**src/rtl/bias_sweep_controller_if.sv**
```systemverilog
// Handshake and memory bundle for the bias sweep controller.
// master: controller side; slave: loader, bias memory and gate accumulator.
interface bias_sweep_controller_if #(
    parameter int DATA_WIDTH = 16,
    parameter int ADDR_WIDTH = 7
) ();
    // loader stream
    logic                  load_valid;
    logic [DATA_WIDTH-1:0] load_data;
    logic                  load_ready;
    // single-port bias memory
    logic                  mem_write_enable;
    logic [ADDR_WIDTH-1:0] mem_write_address;
    logic [DATA_WIDTH-1:0] mem_write_data;
    logic                  mem_read_enable;
    logic [ADDR_WIDTH-1:0] mem_read_pointer;
    logic [DATA_WIDTH-1:0] mem_read_data;
    // bias beats to the gate accumulator
    logic [DATA_WIDTH-1:0] bias_out;
    logic [ADDR_WIDTH-1:0] bias_index;
    logic                  bias_valid;
    logic                  bias_ready;

    modport master (
        input  load_valid,
        input  load_data,
        output load_ready,
        output mem_write_enable,
        output mem_write_address,
        output mem_write_data,
        output mem_read_enable,
        output mem_read_pointer,
        input  mem_read_data,
        output bias_out,
        output bias_index,
        output bias_valid,
        input  bias_ready
    );

    modport slave (
        output load_valid,
        output load_data,
        input  load_ready,
        input  mem_write_enable,
        input  mem_write_address,
        input  mem_write_data,
        input  mem_read_enable,
        input  mem_read_pointer,
        output mem_read_data,
        input  bias_out,
        input  bias_index,
        input  bias_valid,
        output bias_ready
    );
endinterface

```
**src/rtl/bias_sweep_controller.sv**
```systemverilog
// Bias memory sequencer: bulk-loads HIDDEN_SIZE words, then sweeps them out.
// Ports: clk, rst (sync, active high), start (sweep request pulse),
// busy (LOAD or READ), load_done / sweep_done (one-cycle pulses),
// bus (master): loader stream, memory write/read port, bias beat stream.
module bias_sweep_controller #(
    parameter int DATA_WIDTH  = 16,
    parameter int ADDR_WIDTH  = 7,
    parameter int HIDDEN_SIZE = 100,
    parameter int BASE_ADDR   = 0
) (
    input  logic clk,
    input  logic rst,
    input  logic start,
    output logic busy,
    output logic load_done,
    output logic sweep_done,
    bias_sweep_controller_if.master bus
);

    // One extra bit so the read counter can hold HIDDEN_SIZE itself.
    localparam int CNT_W = ADDR_WIDTH + 1;

    localparam logic [ADDR_WIDTH-1:0] BASE =
        ADDR_WIDTH'(BASE_ADDR);
    localparam logic [ADDR_WIDTH-1:0] LAST_WR =
        ADDR_WIDTH'(HIDDEN_SIZE - 1);
    localparam logic [CNT_W-1:0] SWEEP_LEN =
        CNT_W'(HIDDEN_SIZE);

    typedef enum logic [2:0] {
        IDLE,
        LOAD,
        DONE_L,
        READ,
        DONE_R
    } state_t;

    state_t                state;
    logic [ADDR_WIDTH-1:0] wr_cnt;
    logic [CNT_W-1:0]      rd_cnt;
    logic                  start_pending;
    logic                  valid_q;
    logic [ADDR_WIDTH-1:0] index_q;

    logic accepting;
    logic write_fire;
    logic last_word;
    logic issue;
    logic accept;
    logic sweep_end;

    // Strobes are gated by rst so a reset cycle never touches memory.
    always_comb begin
        accepting  = !rst && (state == IDLE || state == LOAD);
        write_fire = accepting && bus.load_valid;
        last_word  = (wr_cnt == LAST_WR);
        accept     = valid_q && bus.bias_ready;
        // A new read only when the output register is free or draining.
        issue      = !rst && (state == READ) &&
                     (rd_cnt < SWEEP_LEN) &&
                     (!valid_q || bus.bias_ready);
        sweep_end  = (state == READ) &&
                     (rd_cnt == SWEEP_LEN) && accept;
    end

    assign bus.load_ready        = accepting;
    assign bus.mem_write_enable  = write_fire;
    assign bus.mem_write_address = write_fire ? BASE + wr_cnt : '0;
    assign bus.mem_write_data    = write_fire ? bus.load_data : '0;
    assign bus.mem_read_enable   = issue;
    assign bus.mem_read_pointer  =
        issue ? BASE + rd_cnt[ADDR_WIDTH-1:0] : '0;

    // Memory holds its output while not read, so a stalled
    // beat stays stable without a local data register.
    assign bus.bias_out   = bus.mem_read_data;
    assign bus.bias_valid = valid_q;
    assign bus.bias_index = index_q;

    always_ff @(posedge clk) begin
        if (rst) begin
            state         <= IDLE;
            wr_cnt        <= '0;
            rd_cnt        <= '0;
            start_pending <= 1'b0;
            valid_q       <= 1'b0;
            index_q       <= '0;
            busy          <= 1'b0;
            load_done     <= 1'b0;
            sweep_done    <= 1'b0;
        end else begin
            load_done  <= 1'b0;
            sweep_done <= 1'b0;

            // Output register: the issued index lands with its data.
            if (issue) begin
                valid_q <= 1'b1;
                index_q <= rd_cnt[ADDR_WIDTH-1:0];
                rd_cnt  <= rd_cnt + 1'b1;
            end else if (accept) begin
                valid_q <= 1'b0;
            end

            // Loader words are handled alike in IDLE and LOAD.
            if (write_fire) begin
                if (last_word) begin
                    wr_cnt    <= '0;
                    state     <= DONE_L;
                    busy      <= 1'b0;
                    load_done <= 1'b1;
                end else begin
                    wr_cnt <= wr_cnt + 1'b1;
                    state  <= LOAD;
                    busy   <= 1'b1;
                end
            end

            unique case (state)
                IDLE: begin
                    if (bus.load_valid) begin
                        // Load wins; remember the sweep request.
                        if (start) start_pending <= 1'b1;
                    end else if (start || start_pending) begin
                        start_pending <= 1'b0;
                        state         <= READ;
                        busy          <= 1'b1;
                    end
                end
                LOAD: begin
                    if (start) start_pending <= 1'b1;
                end
                DONE_L: begin
                    if (start) start_pending <= 1'b1;
                    state <= IDLE;
                end
                READ: begin
                    if (sweep_end) begin
                        state      <= DONE_R;
                        busy       <= 1'b0;
                        sweep_done <= 1'b1;
                        rd_cnt     <= '0;
                    end
                end
                DONE_R: begin
                    state <= IDLE;
                end
                default: begin
                    state <= IDLE;
                end
            endcase
        end
    end

endmodule

```
**src/flat_wrapper.sv**
```systemverilog
// flat-port wrapper written by rule: the top's interface ports become plain ports
module bias_sweep_controller_flat 
#(
    parameter int DATA_WIDTH  = 16,
    parameter int ADDR_WIDTH  = 7,
    parameter int HIDDEN_SIZE = 100,
    parameter int BASE_ADDR   = 0
)
  (clk, rst, start, busy, load_done, sweep_done, bus_load_valid, bus_load_data, bus_load_ready, bus_mem_write_enable, bus_mem_write_address, bus_mem_write_data, bus_mem_read_enable, bus_mem_read_pointer, bus_mem_read_data, bus_bias_out, bus_bias_index, bus_bias_valid, bus_bias_ready);
  bias_sweep_controller_if #(.DATA_WIDTH(DATA_WIDTH), .ADDR_WIDTH(ADDR_WIDTH)) bus_i ();
  input  logic clk;
  input  logic rst;
  input  logic start;
  output logic busy;
  output logic load_done;
  output logic sweep_done;
  input wire logic [$bits(bus_i.load_valid)-1:0] bus_load_valid;
  input wire logic [$bits(bus_i.load_data)-1:0] bus_load_data;
  output wire logic [$bits(bus_i.load_ready)-1:0] bus_load_ready;
  output wire logic [$bits(bus_i.mem_write_enable)-1:0] bus_mem_write_enable;
  output wire logic [$bits(bus_i.mem_write_address)-1:0] bus_mem_write_address;
  output wire logic [$bits(bus_i.mem_write_data)-1:0] bus_mem_write_data;
  output wire logic [$bits(bus_i.mem_read_enable)-1:0] bus_mem_read_enable;
  output wire logic [$bits(bus_i.mem_read_pointer)-1:0] bus_mem_read_pointer;
  input wire logic [$bits(bus_i.mem_read_data)-1:0] bus_mem_read_data;
  output wire logic [$bits(bus_i.bias_out)-1:0] bus_bias_out;
  output wire logic [$bits(bus_i.bias_index)-1:0] bus_bias_index;
  output wire logic [$bits(bus_i.bias_valid)-1:0] bus_bias_valid;
  input wire logic [$bits(bus_i.bias_ready)-1:0] bus_bias_ready;
  assign bus_i.load_valid = bus_load_valid;
  assign bus_i.load_data = bus_load_data;
  assign bus_load_ready = bus_i.load_ready;
  assign bus_mem_write_enable = bus_i.mem_write_enable;
  assign bus_mem_write_address = bus_i.mem_write_address;
  assign bus_mem_write_data = bus_i.mem_write_data;
  assign bus_mem_read_enable = bus_i.mem_read_enable;
  assign bus_mem_read_pointer = bus_i.mem_read_pointer;
  assign bus_i.mem_read_data = bus_mem_read_data;
  assign bus_bias_out = bus_i.bias_out;
  assign bus_bias_index = bus_i.bias_index;
  assign bus_bias_valid = bus_i.bias_valid;
  assign bus_i.bias_ready = bus_bias_ready;
  bias_sweep_controller #(.DATA_WIDTH(DATA_WIDTH), .ADDR_WIDTH(ADDR_WIDTH), .HIDDEN_SIZE(HIDDEN_SIZE), .BASE_ADDR(BASE_ADDR)) u_core (.clk(clk), .rst(rst), .start(start), .busy(busy), .load_done(load_done), .sweep_done(sweep_done), .bus(bus_i));
endmodule
```
**config.mk**
```make
export PLATFORM = ihp-sg13g2
export DESIGN_NAME = bias_sweep_controller_flat
export DESIGN_NICKNAME = d
export VERILOG_FILES = /design/src/rtl/bias_sweep_controller_if.sv /design/src/rtl/bias_sweep_controller.sv /design/src/flat_wrapper.sv
export SDC_FILE = /design/constraint.sdc
export NUM_CORES = 1
export LEC_CHECK = 0
export BUFFER_PORTS_ARGS = -buffer_cell sg13g2_buf_4
export CORE_UTILIZATION = 51
export DETAILED_ROUTE_END_ITERATION = 8
export PLACE_DENSITY = 0.87
export SYNTH_ARGS = -nofsm -noshare
export SYNTH_HDL_FRONTEND = slang
export SYNTH_SLANG_ARGS = --single-unit
```
**constraint.sdc**
```tcl
create_clock -name clk -period 2 [get_ports clk]
set_input_delay 0.1 -clock clk [delete_from_list [all_inputs] [get_ports clk]]
set_output_delay 0.1 -clock clk [all_outputs]
set_load 0.02 [all_outputs]
```
# After elaboration in Yosys (flattened, before gate mapping)
# Cells that the tools add are included.
[word_totals]
regBits = 30
input_bits = 37
output_inout_bits = 60
wordCells = 67
[op_classes]
add_sub_neg = 2
n_lt_le_gt_ge = 1
eq_ne = 6
muxes = 27
bitwise_logic = 2
reduce_logical = 20
[ops]
columns = ["cell", "n"]
rows = [
  ["$mux W8", 3],
  ["$mux W7", 3],
  ["$mux W16", 1],
  ["$mux W1", 12],
  ["$mux W3", 4],
  ["$pmux W3 S3", 1],
  ["$add A8 B1 Y8 const B", 1],
  ["$eq A8 B7 Y1 const B", 1],
  ["$logic_and A1 B1 Y1", 8],
  ["$lt A8 B7 Y1 const B", 1],
  ["$add A7 B1 Y7 const B", 1],
  ["$eq A7 B7 Y1 const B", 1],
  ["$eq A3 B2 Y1 const B", 2],
  ["$reduce_or A2 Y1", 3],
  ["$pmux W1 S2", 2],
  ["$reduce_bool A2 Y1", 2],
  ["$eq A3 B1 Y1 const B", 1],
  ["$logic_not A3 Y1", 1],
  ["$logic_or A1 B1 Y1", 3],
  ["$ne A3 B3 Y1 const B", 1],
  ["$logic_not A1 Y1", 2],
  ["$mux W2", 1],
  ["$not A1 Y1", 2],
  ["$reduce_and A2 Y1", 1],
]

# Longest topological paths before layout
# Gate-level depths: netlist of the first run.
[logic_depth]
ltp_word = 8
mapped_depth = 7
depth_no_buf = 4

# Worst setup path after synthesis of the first run
# Ideal clock, no wire load.
[synth_path]
path_type = "flip-flop to output port"
startpoint = "reg u_core.state[2]"
endpoint = "out bus_mem_write_address[1]"
t_arrival_ns = 0.990
t_required_ns = 1.900
path_slack_ns = 0.910
stages_incl_launch_ff = 6
path_buffers = 2
cell_sequence = "dfrbpq_1 -> nor3_2 -> and2_1 -> buf_8 -> buf_8 -> and2_1"
[synth_via]
elab_chain_cells = 5
elab_cells_between_ends = 6
classes_between = "eq/ne (1); mux (1); reduce/logical (4)"
[synth_rtl]
columns = ["element", "line_no", "source"]
rows = [
  ["start: declaration", "bias_sweep_controller.sv:38", "state_t state;"],
  ["start signal: assignment", "bias_sweep_controller.sv:82", "state <= IDLE;"],
  ["start signal: assignment", "bias_sweep_controller.sv:108", "state <= DONE_L;"],
  ["start signal: assignment", "bias_sweep_controller.sv:113", "state <= LOAD;"],
  ["$eq A3 B1 Y1 or $logic_not A3 Y1 (tied branches)", "bias_sweep_controller.sv:54", "accepting = !rst && (state == IDLE || state == LOAD);"],
  ["$logic_or A1 B1 Y1 *", "bias_sweep_controller.sv:54", ""],
  ["$logic_and A1 B1 Y1 *", "bias_sweep_controller.sv:54", ""],
  ["named net bus_load_ready", "flat_wrapper.sv:19", "output wire logic [$bits(bus_i.load_ready)-1:0] bus_load_ready;"],
  ["$logic_and A1 B1 Y1 *", "bias_sweep_controller.sv:55", "write_fire = accepting && bus.load_valid;"],
  ["named net bus_mem_write_enable", "flat_wrapper.sv:20", "output wire logic [$bits(bus_i.mem_write_enable)-1:0] bus_mem_write_enable;"],
  ["$mux W7 *", "bias_sweep_controller.sv:68", "assign bus.mem_write_address = write_fire ? BASE + wr_cnt : '0;"],
  ["end: declaration", "flat_wrapper.sv:21", "output wire logic [$bits(bus_i.mem_write_address)-1:0] bus_mem_write_address;"],
]
# The timed path passes the listed nets; every way through them passes the cells marked *.

# Final worst setup path of the first run
[layout_path]
startpoint = "reg u_core.state[2]"
endpoint = "out bus_mem_write_address[4]"
[layout_via]
elab_chain_cells = 5
elab_cells_between_ends = 6
classes_between = "eq/ne (1); mux (1); reduce/logical (4)"
[layout_rtl]
columns = ["element", "line_no"]
rows = [
  ["$eq A3 B1 Y1 or $logic_not A3 Y1 (tied branches)", "bias_sweep_controller.sv:54"],
  ["$logic_or A1 B1 Y1 *", "bias_sweep_controller.sv:54"],
  ["$logic_and A1 B1 Y1 *", "bias_sweep_controller.sv:54"],
  ["$logic_and A1 B1 Y1 *", "bias_sweep_controller.sv:55"],
  ["$mux W7 *", "bias_sweep_controller.sv:68"],
]
# Mark *: on every way between the ends. The rest lies on a longest branch, timed or not.

==> flow_summary_export.csv, run 1 <==
group,metric,value,unit
yosys,ys_seq_area_share,45.74,%
clock_network,cts_made_buffers,9,
floorplanning,die_y,113.0,um
global_routing,grt_max_degree,9,
timing,min_period,1495,ps
critical_path,slowest_stage,"dfrbpq_1",
floorplanning,num_rows,20,
timing,setup_viol,0,
placement,dp_hpwl,5482,um
floorplanning,die_area,12780,sq um
route,drt-metal2-wl,4313,um
route,metal3_length,2437,um
route,drt_wl_total,6877,um
yosys,yosys_most_used_dff,"dfrbpq_1",
critical_path,cp-start-kind,"flop",
clock_network,root_buffer,"buf_4",
timing,tightestPinTransition,348.8,ps
timing,period_share,74.77,%
critical_path,worst_r2r_path_depth,5,
clock_network,clk_pin_slew_worst_paths,40,ps
global_routing,grt_pass1_vias,1665,
route,wl_metal4,126,um
final_layout,fillCellCount,286,
timing,drv_fanout,0,
final_layout,antennaDiodeCount,0,
timing,rsz0062_at_grt,"no",
clock_network,cts_tree,"built",
timing,relSlewSlack,86.09,%
yosys,yosys_warnings,1,
critical_path,r2r_setup_slack,720,ps
job,drv_cap,0,
global_routing,grt_remaining_overflow,0,
critical_path,cp.required,1900,ps
power_and_ir_drop,power_leakage,132.1,nW
route,drc_errors,0,
global_routing,antenna_found_initial,0,
critical_path,worst_setup_path_end_kind,"output port",
placement,gp_congestion,0.4576,
hold_path,hold_path_end,"u_core.bus.bias_valid$_SDFFE_PP0P_",
critical_path,crit_arrival,1400,ps
global_routing,groute.usage.overall,7.850,%
timing,skew,3.592,ps
timing,final-hold-violation-count,0,
floorplanning,ioPinCount,97,
floorplanning,taps,0,
hold_path,hold_start,"rst",
power_and_ir_drop,peakVddDrop,3.783,mV
yosys,yosys.area.top_type,"dfrbpq_1",
route,via_per_inst,5.452,
final_layout,fin_nets,330,
power_and_ir_drop,power-per-cell-area,295.5,nW/um^2
timing,totalNegativeSetupSlack,0,ps
route,first_pass_iters,4,
final_layout,layout_commonest_cell,"buf_4",
clock_network,clockBufferDepth,2,
yosys,synth_area_leaders,"dfrbpq_1 (46%), and2_1 (8.8%), a21oi_1 (4.7%), buf_1 (4.4%), nand3_1 (4.4%)",
route,vias,1603,
timing,clock.fmax,668.7,MHz
critical_path,critical_path.top_delay_family,"simple AND/OR/NAND/NOR gates",
global_routing,grt_pass1_wl,10810,um
final_layout,final_cell_mix,"buf_4 (73), and2_1 (30), dfrbpq_1 (29), tiehi (29), inv_1 (19)",
critical_path,r2r-end,"u_core.rd_cnt[1]$_SDFF_PP0_",
floorplanning,initial_core_util,52.84,%
clock_network,worstSkewPairLatency,220,ps
critical_path,worstReg2RegStart,"u_core.state[1]$_SDFF_PP0_",
hold_path,hp-class,"in -> reg",
hold_path,min_path_cells,2,
yosys,synth_top_cell_area_share,45.74,%
route,drt-wirelength-per-cell,23.39,um
critical_path,worstPathCellList,"nor3_2, and2_1, buf_1, buf_1, and2_1, buf_4",
critical_path,critPathKind,"reg -> out",
yosys,syn_area,3106,sq um
final_layout,area_growth,35.22,%
final_layout,post_route_cells_drive_above_1_share,25.85,%
critical_path,critPathBufInv,3,
clock_network,cts.sinks,29,
critical_path,cp_max_fo,8,
yosys,synth-seq-cells,29,
floorplanning,coreArea,5879,sq um
clock_network,cts-resized-gates,0,
run_status,status,"finished clean",
clock_network,cts_hold_buf,0,
yosys,syn_inst,206,
clock_network,htreeDepth,3,
yosys,syn_avg_cell_area,15.08,sq um
placement,portBuffers,64,
timing,fin_hold_ws,37.73,ps
yosys,synth_cell_types,29,
route,drtIter0Drc,114,
critical_path,slowest_delay,260,ps
floorplanning,die_w,113.0,um
timing,slew_violations,0,
route,ant_nets,0,
clock_network,postCtsSetupRepairBufs,0,
-- synth_stat cells, drive strengths merged, types with 2 or more instances --
master,n
and2,30
dfrbpq,29
buf,25
a21oi,16
inv,16
nand3,15
o21ai,12
nor2,10
nor3,8
nand2,6
nand4,6
nor4,6
xor2,5
a21o,3
and3,3
and4,3
nand2b,3
nor2b,3
mux2,2
-- cell families (layout without fill, tap and decap cells) --
family,after synthesis,in the layout,share of synthesized area [%]
AND/OR/NAND/NOR,95,95,29.32
buffers and inverters,41,101,10.86
AO/OA/AOI/OAI,32,32,9.871
flip-flops,29,29,45.74
XOR/XNOR,6,6,2.804
multiplexers,2,2,1.168
other,1,29,0.2336
-- where the power goes --
| group | internal [mW] | switching (mW) | total (mW) |
|---|---|---|---|
| sequential | 0.801 | 0.00899 | 0.810 |
| clock | 0.168 | 0.140 | 0.308 |
| combinational | 0.0609 | 0.0617 | 0.123 |
-- stage by stage --
| step | setup slack [ps] | power [mW] | cell area (sq um) | cells | util [%] |
|---|---|---|---|---|---|
| 6_report | 504.6 | 1.241 | 4200 | 294 | 71.45 |
| 5_1_grt | 375.1 | 1.285 | 4200 | 294 | 71.45 |
| 4_1_cts | 506.5 | 1.248 | 4200 | 294 | 71.45 |
| 3_5_place_dp | 719.4 | 0.9394 | 4053 | 282 | 68.95 |
| 3_3_place_gp | 748.7 | 0.9370 | 4053 | 282 | 68.95 |
| 2_1_floorplan | 910.0 | 0.9035 | 3309 | 234 | - |
-- registers in the layout, summed over array words and instances (netlist names) --
register	flops
u_core.wr_cnt	7
u_core.state	3
u_core.sweep_done	1
u_core.bus.bias_index	7
u_core.rd_cnt	7
u_core.busy	1
u_core.load_done	1
u_core.start_pending	1
u_core.bus.bias_valid	1
-- layer usage --
| layer | global-route usage [%] | vias up | part of all wire [%] |
|---|---|---|---|
| Metal1 | - | 848 | - |
| Metal2 | 22.75 | 719 | 63 |
| Metal3 | 10.19 | 36 | 35 |
| Metal4 | 0.03785 | 0 | 1.8 |
| Metal5 | 0 | - | 0 |
-- how the worst max path moves through the flow --
stage / from / slack [ps] / to / cells past startpoint
after floorplan: u_core.state[2]$_SDFF_PP0_ / 910 / bus_mem_write_address[1] / 5
after global placement: rst / 750 / u_core.rd_cnt[1]$_SDFF_PP0_ / 7
after detailed placement: rst / 720 / u_core.rd_cnt[1]$_SDFF_PP0_ / 7
after CTS: u_core.state[1]$_SDFF_PP0_ / 510 / bus_mem_read_pointer[0] / 6
after global routing: u_core.state[1]$_SDFF_PP0_ / 380 / bus_mem_read_pointer[0] / 6
final: u_core.state[2]$_SDFF_PP0_ / 500 / bus_mem_write_address[4] / 6
-- cell type report --
type / instances / area, sq um / share of cell area [%]
Clock buffer: 9 / 130.6 / 3.110
Timing Repair Buffer: 73 / 994.3 / 23.67
Inverter: 16 / 87.09 / 2.073
Sequential cell: 29 / 1421 / 33.82
Clock inverter: 3 / 16.33 / 0.3888
Multi-Input combinational cell: 135 / 1341 / 31.92
Tie cell: 29 / 210.5 / 5.011
Power figures use the tool's default switching activity.
==> run 2, diff against run 1 <==
--- a/config.mk
+++ b/config.mk
@@ -5,10 +5,11 @@
 export SDC_FILE = /design/constraint.sdc
 export NUM_CORES = 1
 export LEC_CHECK = 0
+export ABC_AREA = 1
 export BUFFER_PORTS_ARGS = -buffer_cell sg13g2_buf_4
-export CORE_UTILIZATION = 51
+export CORE_UTILIZATION = 46
 export DETAILED_ROUTE_END_ITERATION = 8
-export PLACE_DENSITY = 0.87
+export PLACE_DENSITY = 0.81
 export SYNTH_ARGS = -nofsm -noshare
 export SYNTH_HDL_FRONTEND = slang
 export SYNTH_SLANG_ARGS = --single-unit
==> constraint.sdc (replaced) <==
create_clock -name clk -period 1.43 [get_ports clk]
set_input_delay 0.0715 -clock clk [delete_from_list [all_inputs] [get_ports clk]]
set_output_delay 0.0715 -clock clk [all_outputs]
set_load 0.02 [all_outputs]
==> flow_summary_export.csv, run 2 <==
group,metric,value,unit
critical_path,crit_top_cell,"nand2_2",
route,via_per_inst,4.970,
hold_path,hp-class,"in -> reg",
yosys,syn_avg_cell_area,13.90,sq um
clock_network,cts.sinks,29,
route,drc_errors,0,
route,vias,1481,
global_routing,grt_pass1_wl,9273,um
timing,relSlewSlack,90.77,%
yosys,syn_area,2850,sq um
floorplanning,num_rows,20,
power_and_ir_drop,pwr-share-clk,25.0,%
route,drt_wl_total,6169,um
final_layout,area_growth,42.20,%
hold_path,hold_path_end,"u_core.bus.bias_valid$_SDFFE_PP0P_",
timing,fin_hold_ws,15.72,ps
critical_path,slowest_stage,"dfrbpq_1",
power_and_ir_drop,peakVddDrop,3.613,mV
timing,setup_viol,0,
yosys,synth-seq-cells,29,
critical_path,worstPathCellList,"nand2_2, inv_2, nand2_2, nor2b_2, nand2_2, buf_2, nor2_1, buf_4",
final_layout,fin_nets,334,
power_and_ir_drop,p_sw,0.2794,mW
floorplanning,die_area,12930,sq um
clock_network,clockBufferDepth,2,
power_and_ir_drop,power-per-cell-area,422.3,nW/um^2
clock_network,cts_hold_buf,0,
placement,portBuffers,64,
timing,rsz0062_at_grt,"no",
clock_network,cts_tree,"built",
clock_network,htreeDepth,3,
global_routing,grt_remaining_overflow,0,
yosys,ys_seq_area_share,49.84,%
critical_path,cp-start-kind,"flop",
hold_path,min_path_cells,2,
placement,dp_hpwl,5142,um
critical_path,worstReg2RegStart,"u_core.state[2]$_SDFF_PP0_",
yosys,synth_area_leaders,"dfrbpq_1 (50%), nor2_1 (9.9%), nor2b_1 (6.0%), a21oi_1 (5.1%), buf_1 (5.1%)",
final_layout,final_cell_mix,"buf_4 (73), nor2_1 (39), dfrbpq_1 (29), tiehi (29), inv_1 (26)",
yosys,synth_top_cell_area_share,49.84,%
route,first_pass_iters,4,
critical_path,cp.required,1360,ps
floorplanning,coreArea,5915,sq um
critical_path,r2r_setup_slack,250,ps
timing,totalNegativeSetupSlack,0,ps
floorplanning,taps,0,
placement,gp_congestion,0.5000,
critical_path,r2r-end,"u_core.wr_cnt[6]$_SDFFE_PP0P_",
final_layout,antennaDiodeCount,0,
yosys,synth_most_common_cell,"nor2_1",
placement,placedCellCount,283,
global_routing,groute.usage.overall,6.782,%
yosys,yosys_warnings,1,
route,ant_nets,0,
power_and_ir_drop,swShare,16.32,%
power_and_ir_drop,power_frac_comb,9.4,%
timing,min_period,1280,ps
floorplanning,ioPinCount,97,
final_layout,layout_commonest_cell,"buf_4",
critical_path,worst_r2r_path_depth,10,
floorplanning,initial_core_util,48.19,%
yosys,yosys_most_used_dff,"dfrbpq_1",
route,drt-wirelength-per-cell,20.70,um
yosys,synthTopCellsByCount,"nor2_1 (39), dfrbpq_1 (29), inv_1 (23), buf_1 (20), nor2b_1 (19)",
critical_path,slowest_delay,230,ps
power_and_ir_drop,finalPower,1.712,mW
final_layout,post_route_cells_drive_above_1_share,30.20,%
yosys,syn_inst,205,
route,drtIter0Drc,76,
critical_path,critPathKind,"reg -> out",
timing,drv_fanout,0,
yosys,yosys.area.top_type,"dfrbpq_1",
power_and_ir_drop,power_leakage,137.9,nW
hold_path,hold_start,"rst",
timing,final-hold-violation-count,0,
power_and_ir_drop,intPower,1.432,mW
clock_network,cts_made_buffers,9,
critical_path,cp_max_fo,8,
clock_network,root_buffer,"buf_4",
critical_path,crit_arrival,1210,ps
timing,tightestPinTransition,231.3,ps
critical_path,worst_setup_path_end_kind,"output port",
final_layout,instances_no_fill,298,
run_status,status,"finished clean",
timing,slew_violations,0,
global_routing,grt_max_degree,9,
timing,period_share,89.54,%
timing,clock.fmax,781.0,MHz
global_routing,antenna_found_initial,0,
yosys,synth_cell_types,22,
job,drv_cap,0,
clock_network,worstSkewPairLatency,220,ps
floorplanning,die_y,113.7,um
timing,skew,3.667,ps
clock_network,clk_pin_slew_worst_paths,40,ps
floorplanning,die_w,113.7,um
power_and_ir_drop,p_seq_share,65.7,%
global_routing,grt_pass1_vias,1509,
==> run 2: metrics by stage <==
step	utilization [%]	setup WS (ps)	cell area [sq um]
2_1_floorplan	-	351.9	3054
3_3_place_gp	65.61	333.4	3881
3_5_place_dp	65.61	260.5	3881
4_1_cts	68.10	64.25	4028
5_1_grt	68.53	25.15	4053
6_report	68.53	149.6	4053
==> run 2: final cells by class <==
cell class	instances	area [sq um]
multi-input combinational	129	1125
timing repair buffer	74	1007
clock inverter	3	16.33
tie	29	210.5
sequential	29	1421
inverter	25	143.3
clock buffer	9	130.6
fill	329	1862
==> run 2: cell families (layout without fill, tap and decap cells) <==
| family | count (synthesis) | count (layout) | synth area share, % |
|---|---|---|---|
| other | 1 | 29 | 0.2546 |
| AO/OA/AOI/OAI | 22 | 22 | 7.384 |
| flip-flops | 29 | 29 | 49.84 |
| AND/OR/NAND/NOR | 107 | 107 | 32.08 |
| buffers and inverters | 46 | 111 | 10.44 |
==> run 2: worst max-delay path by stage <==
| stage | to | depth (start not counted) | slack, ps | from |
|---|---|---|---|---|
| 3_5_place_dp | bus_mem_write_data[6] | 8 | 260 | rst |
| 4_1_cts | bus_mem_write_data[6] | 6 | 60 | u_core.state[2]$_SDFF_PP0_ |
| 3_3_place_gp | bus_mem_write_data[3] | 8 | 330 | rst |
| 5_1_grt | bus_mem_read_pointer[2] | 8 | 30 | u_core.state[1]$_SDFF_PP0_ |
| 6_report | bus_mem_read_pointer[6] | 8 | 150 | u_core.state[1]$_SDFF_PP0_ |
| 2_1_floorplan | u_core.wr_cnt[3]$_SDFFE_PP0P_ | 5 | 350 | u_core.state[2]$_SDFF_PP0_ |
==> run 2: power by group through the flow <==
stage / Sequential (mW) / Clock, mW / Combinational [mW]
after global routing: 1.12 / 0.484 / 0.174
final: 1.12 / 0.428 / 0.160
after global placement: 1.13 / 0 / 0.152
after detailed placement: 1.14 / 0 / 0.156
after floorplan: 1.14 / 0 / 0.0987
after CTS: 1.12 / 0.442 / 0.156
==> run 2: repair_timing <==
item	in CTS	in global routing
setup endpoints to repair	0	11
setup buffers	0	3
gates resized for setup	0	2
==> run 2: routing by layer <==
metal,wire (um),GRT usage [%],up-vias
Metal1,-,-,806
Metal2,3039,16.54,641
Metal3,2990,11.13,34
Metal4,140,0.07502,0
Metal5,0,0,-
==> run 2: critical path, delay by kind of cell (launching register included) <==
family	cells	cell delay [ps]
flip-flops	1	230
buffers and inverters	3	320
AND/OR/NAND/NOR	5	440
==> run 3, diff against run 2 <==
--- a/config.mk
+++ b/config.mk
@@ -9,7 +9,8 @@
 export BUFFER_PORTS_ARGS = -buffer_cell sg13g2_buf_4
 export CORE_UTILIZATION = 46
 export DETAILED_ROUTE_END_ITERATION = 8
-export PLACE_DENSITY = 0.81
+export PLACE_DENSITY = 0.86
+export REMOVE_ABC_BUFFERS = 1
 export SYNTH_ARGS = -nofsm -noshare
 export SYNTH_HDL_FRONTEND = slang
 export SYNTH_SLANG_ARGS = --single-unit
==> flow_summary_export.csv, run 3 (synthesis results as in run 2) <==
group,metric,value,unit
final_layout,final_cell_mix,"buf_4 (73), nor2_1 (39), dfrbpq_1 (29), tiehi (29), inv_1 (26)",
clock_network,root_buffer,"buf_4",
critical_path,worst_setup_path_end_kind,"output port",
power_and_ir_drop,power-per-cell-area,422.1,nW/um^2
critical_path,critPathKind,"reg -> out",
run_status,status,"finished clean",
clock_network,htreeDepth,3,
placement,portBuffers,64,
job,drv_cap,0,
timing,slew_violations,0,
floorplanning,num_rows,20,
floorplanning,initial_core_util,48.19,%
power_and_ir_drop,power_leakage,145.3,nW
clock_network,clk_pin_slew_worst_paths,40,ps
final_layout,area_growth,41.95,%
route,ant_nets,0,
final_layout,final_core_util,68.40,%
timing,clock.fmax,755.2,MHz
clock_network,cts_tree,"built",
floorplanning,die_w,113.7,um
global_routing,grt_remaining_overflow,0,
route,via_per_inst,5.013,
timing,min_period,1324,ps
placement,placedCellCount,285,
critical_path,worstPathCellList,"nand2_2, inv_2, nand2_2, nor2b_2, nand2_2, buf_2, inv_1, nand2_1, inv_1, buf_4",
final_layout,post_route_cells_drive_above_1_share,30.30,%
placement,gp_congestion,0.5193,
clock_network,worstSkewPairLatency,220,ps
route,drt_wl_total,6280,um
global_routing,antenna_found_initial,0,
hold_path,hold_start,"rst",
route,drtIter0Drc,89,
timing,period_share,92.60,%
placement,dp_hpwl,5338,um
hold_path,hold_path_end,"u_core.wr_cnt[1]$_SDFFE_PP0P_",
timing,final-hold-violation-count,0,
global_routing,grt_max_degree,9,
final_layout,instances_no_fill,297,
final_layout,layout_commonest_cell,"buf_4",
clock_network,postCtsSetupRepairBufs,0,
critical_path,r2r-end,"u_core.rd_cnt[5]$_SDFF_PP0_",
global_routing,grt_pass1_wl,9669,um
final_layout,fin_nets,333,
critical_path,cp_max_fo,8,
critical_path,r2r_setup_slack,270,ps
critical_path,worst_r2r_path_depth,9,
route,drt-wirelength-per-cell,21.14,um
critical_path,cp.required,1360,ps
critical_path,cp-start-kind,"flop",
timing,skew,6.501,ps
power_and_ir_drop,peakVddDrop,7.290,mV
timing,totalNegativeSetupSlack,0,ps
floorplanning,ioPinCount,97,
critical_path,slowest_delay,230,ps
final_layout,fillCellCount,293,
global_routing,groute.usage.overall,6.978,%
critical_path,slowest_stage,"dfrbpq_1",
timing,drv_fanout,0,
floorplanning,taps,0,
clock_network,cts_made_buffers,9,
timing,rsz0062_at_grt,"no",
route,vias,1489,
hold_path,min_path_cells,2,
route,drc_errors,0,
floorplanning,die_area,12930,sq um
global_routing,grt_pass1_vias,1530,
timing,tightestPinTransition,209.6,ps
critical_path,crit_arrival,1250,ps
clock_network,clockBufferDepth,2,
floorplanning,die_y,113.7,um
critical_path,worstReg2RegStart,"u_core.state[1]$_SDFF_PP0_",
route,first_pass_iters,4,
hold_path,hp-class,"in -> reg",
timing,setup_viol,0,
critical_path,crit_top_cell,"nand2_2",
floorplanning,coreArea,5915,sq um
clock_network,cts.sinks,29,
timing,relSlewSlack,91.64,%
final_layout,antennaDiodeCount,0,
==> run 3: cell types whose count changed in the layout (fill, tap and decap cells not counted), sizes merged <==
| cell | delta |
|---|---|
| buf | -1 |
==> run 3: where the power goes <==
group	total (mW)	internal, mW	switching, mW
clock	0.427	0.236	0.191
combinational	0.158	0.0806	0.0769
sequential	1.12	1.12	0.00816
==> run 3: timing repair <==
item                                    CTS  global route
hold buffers                              0             0
gates resized for setup                   0             3
endpoints found under the setup margin    0            14
==> run 3: layout make-up <==
cell class,instances,area [sq um],area share (%)
clock buffers,9,130.6,3.229
clock inverters,3,16.33,0.4036
inverters,25,143.3,3.543
multi-input cells,129,1125,27.80
flip-flops and latches,29,1421,35.11
tie cells,29,210.5,5.202
repair buffers,73,999.7,24.71
==> run 3: routing by layer <==
metal   wire length (um)  up-vias  track usage [%]
Metal1                 -      807                -
Metal2              2996      657            15.83
Metal3              3143       25            12.19
Metal4               141        0           0.3001
Metal5                 0        -                0
==> run 3: per-stage QoR <==
| step | instance area, sq um | hold WS [ps] | setup slack (ps) | power [mW] |
|---|---|---|---|---|
| finish | 4046 | 23.95 | 105.8 | 1.708 |
| global route | 4046 | 18.75 | 8.577 | 1.774 |
| CTS | 4041 | 19.63 | 78.23 | 1.720 |
| detailed placement | 3894 | 143.5 | 322.0 | 1.291 |
| global placement | 3894 | 143.5 | 373.6 | 1.288 |
| floorplan | 2899 | 124.2 | 153.0 | 1.206 |
==> run 3: how the worst max path moves through the flow <==
stage          depth (start not counted)                  startpoint                             to
6_report                              10  u_core.state[1]$_SDFF_PP0_        bus_mem_read_pointer[5]
5_1_grt                               10  u_core.state[1]$_SDFF_PP0_        bus_mem_read_pointer[5]
4_1_cts                               10  u_core.state[1]$_SDFF_PP0_        bus_mem_read_pointer[5]
3_5_place_dp                          10  u_core.state[1]$_SDFF_PP0_        bus_mem_read_pointer[5]
3_3_place_gp                          10  u_core.state[1]$_SDFF_PP0_        bus_mem_read_pointer[5]
2_1_floorplan                          5  u_core.state[2]$_SDFF_PP0_  u_core.wr_cnt[3]$_SDFFE_PP0P_
==> run 3: worst max-delay path: cells and delay by family, from the launching register on <==
kind	cells	cell delay, ps
flip-flops	1	230
buffers and inverters	5	410
AND/OR/NAND/NOR	5	400
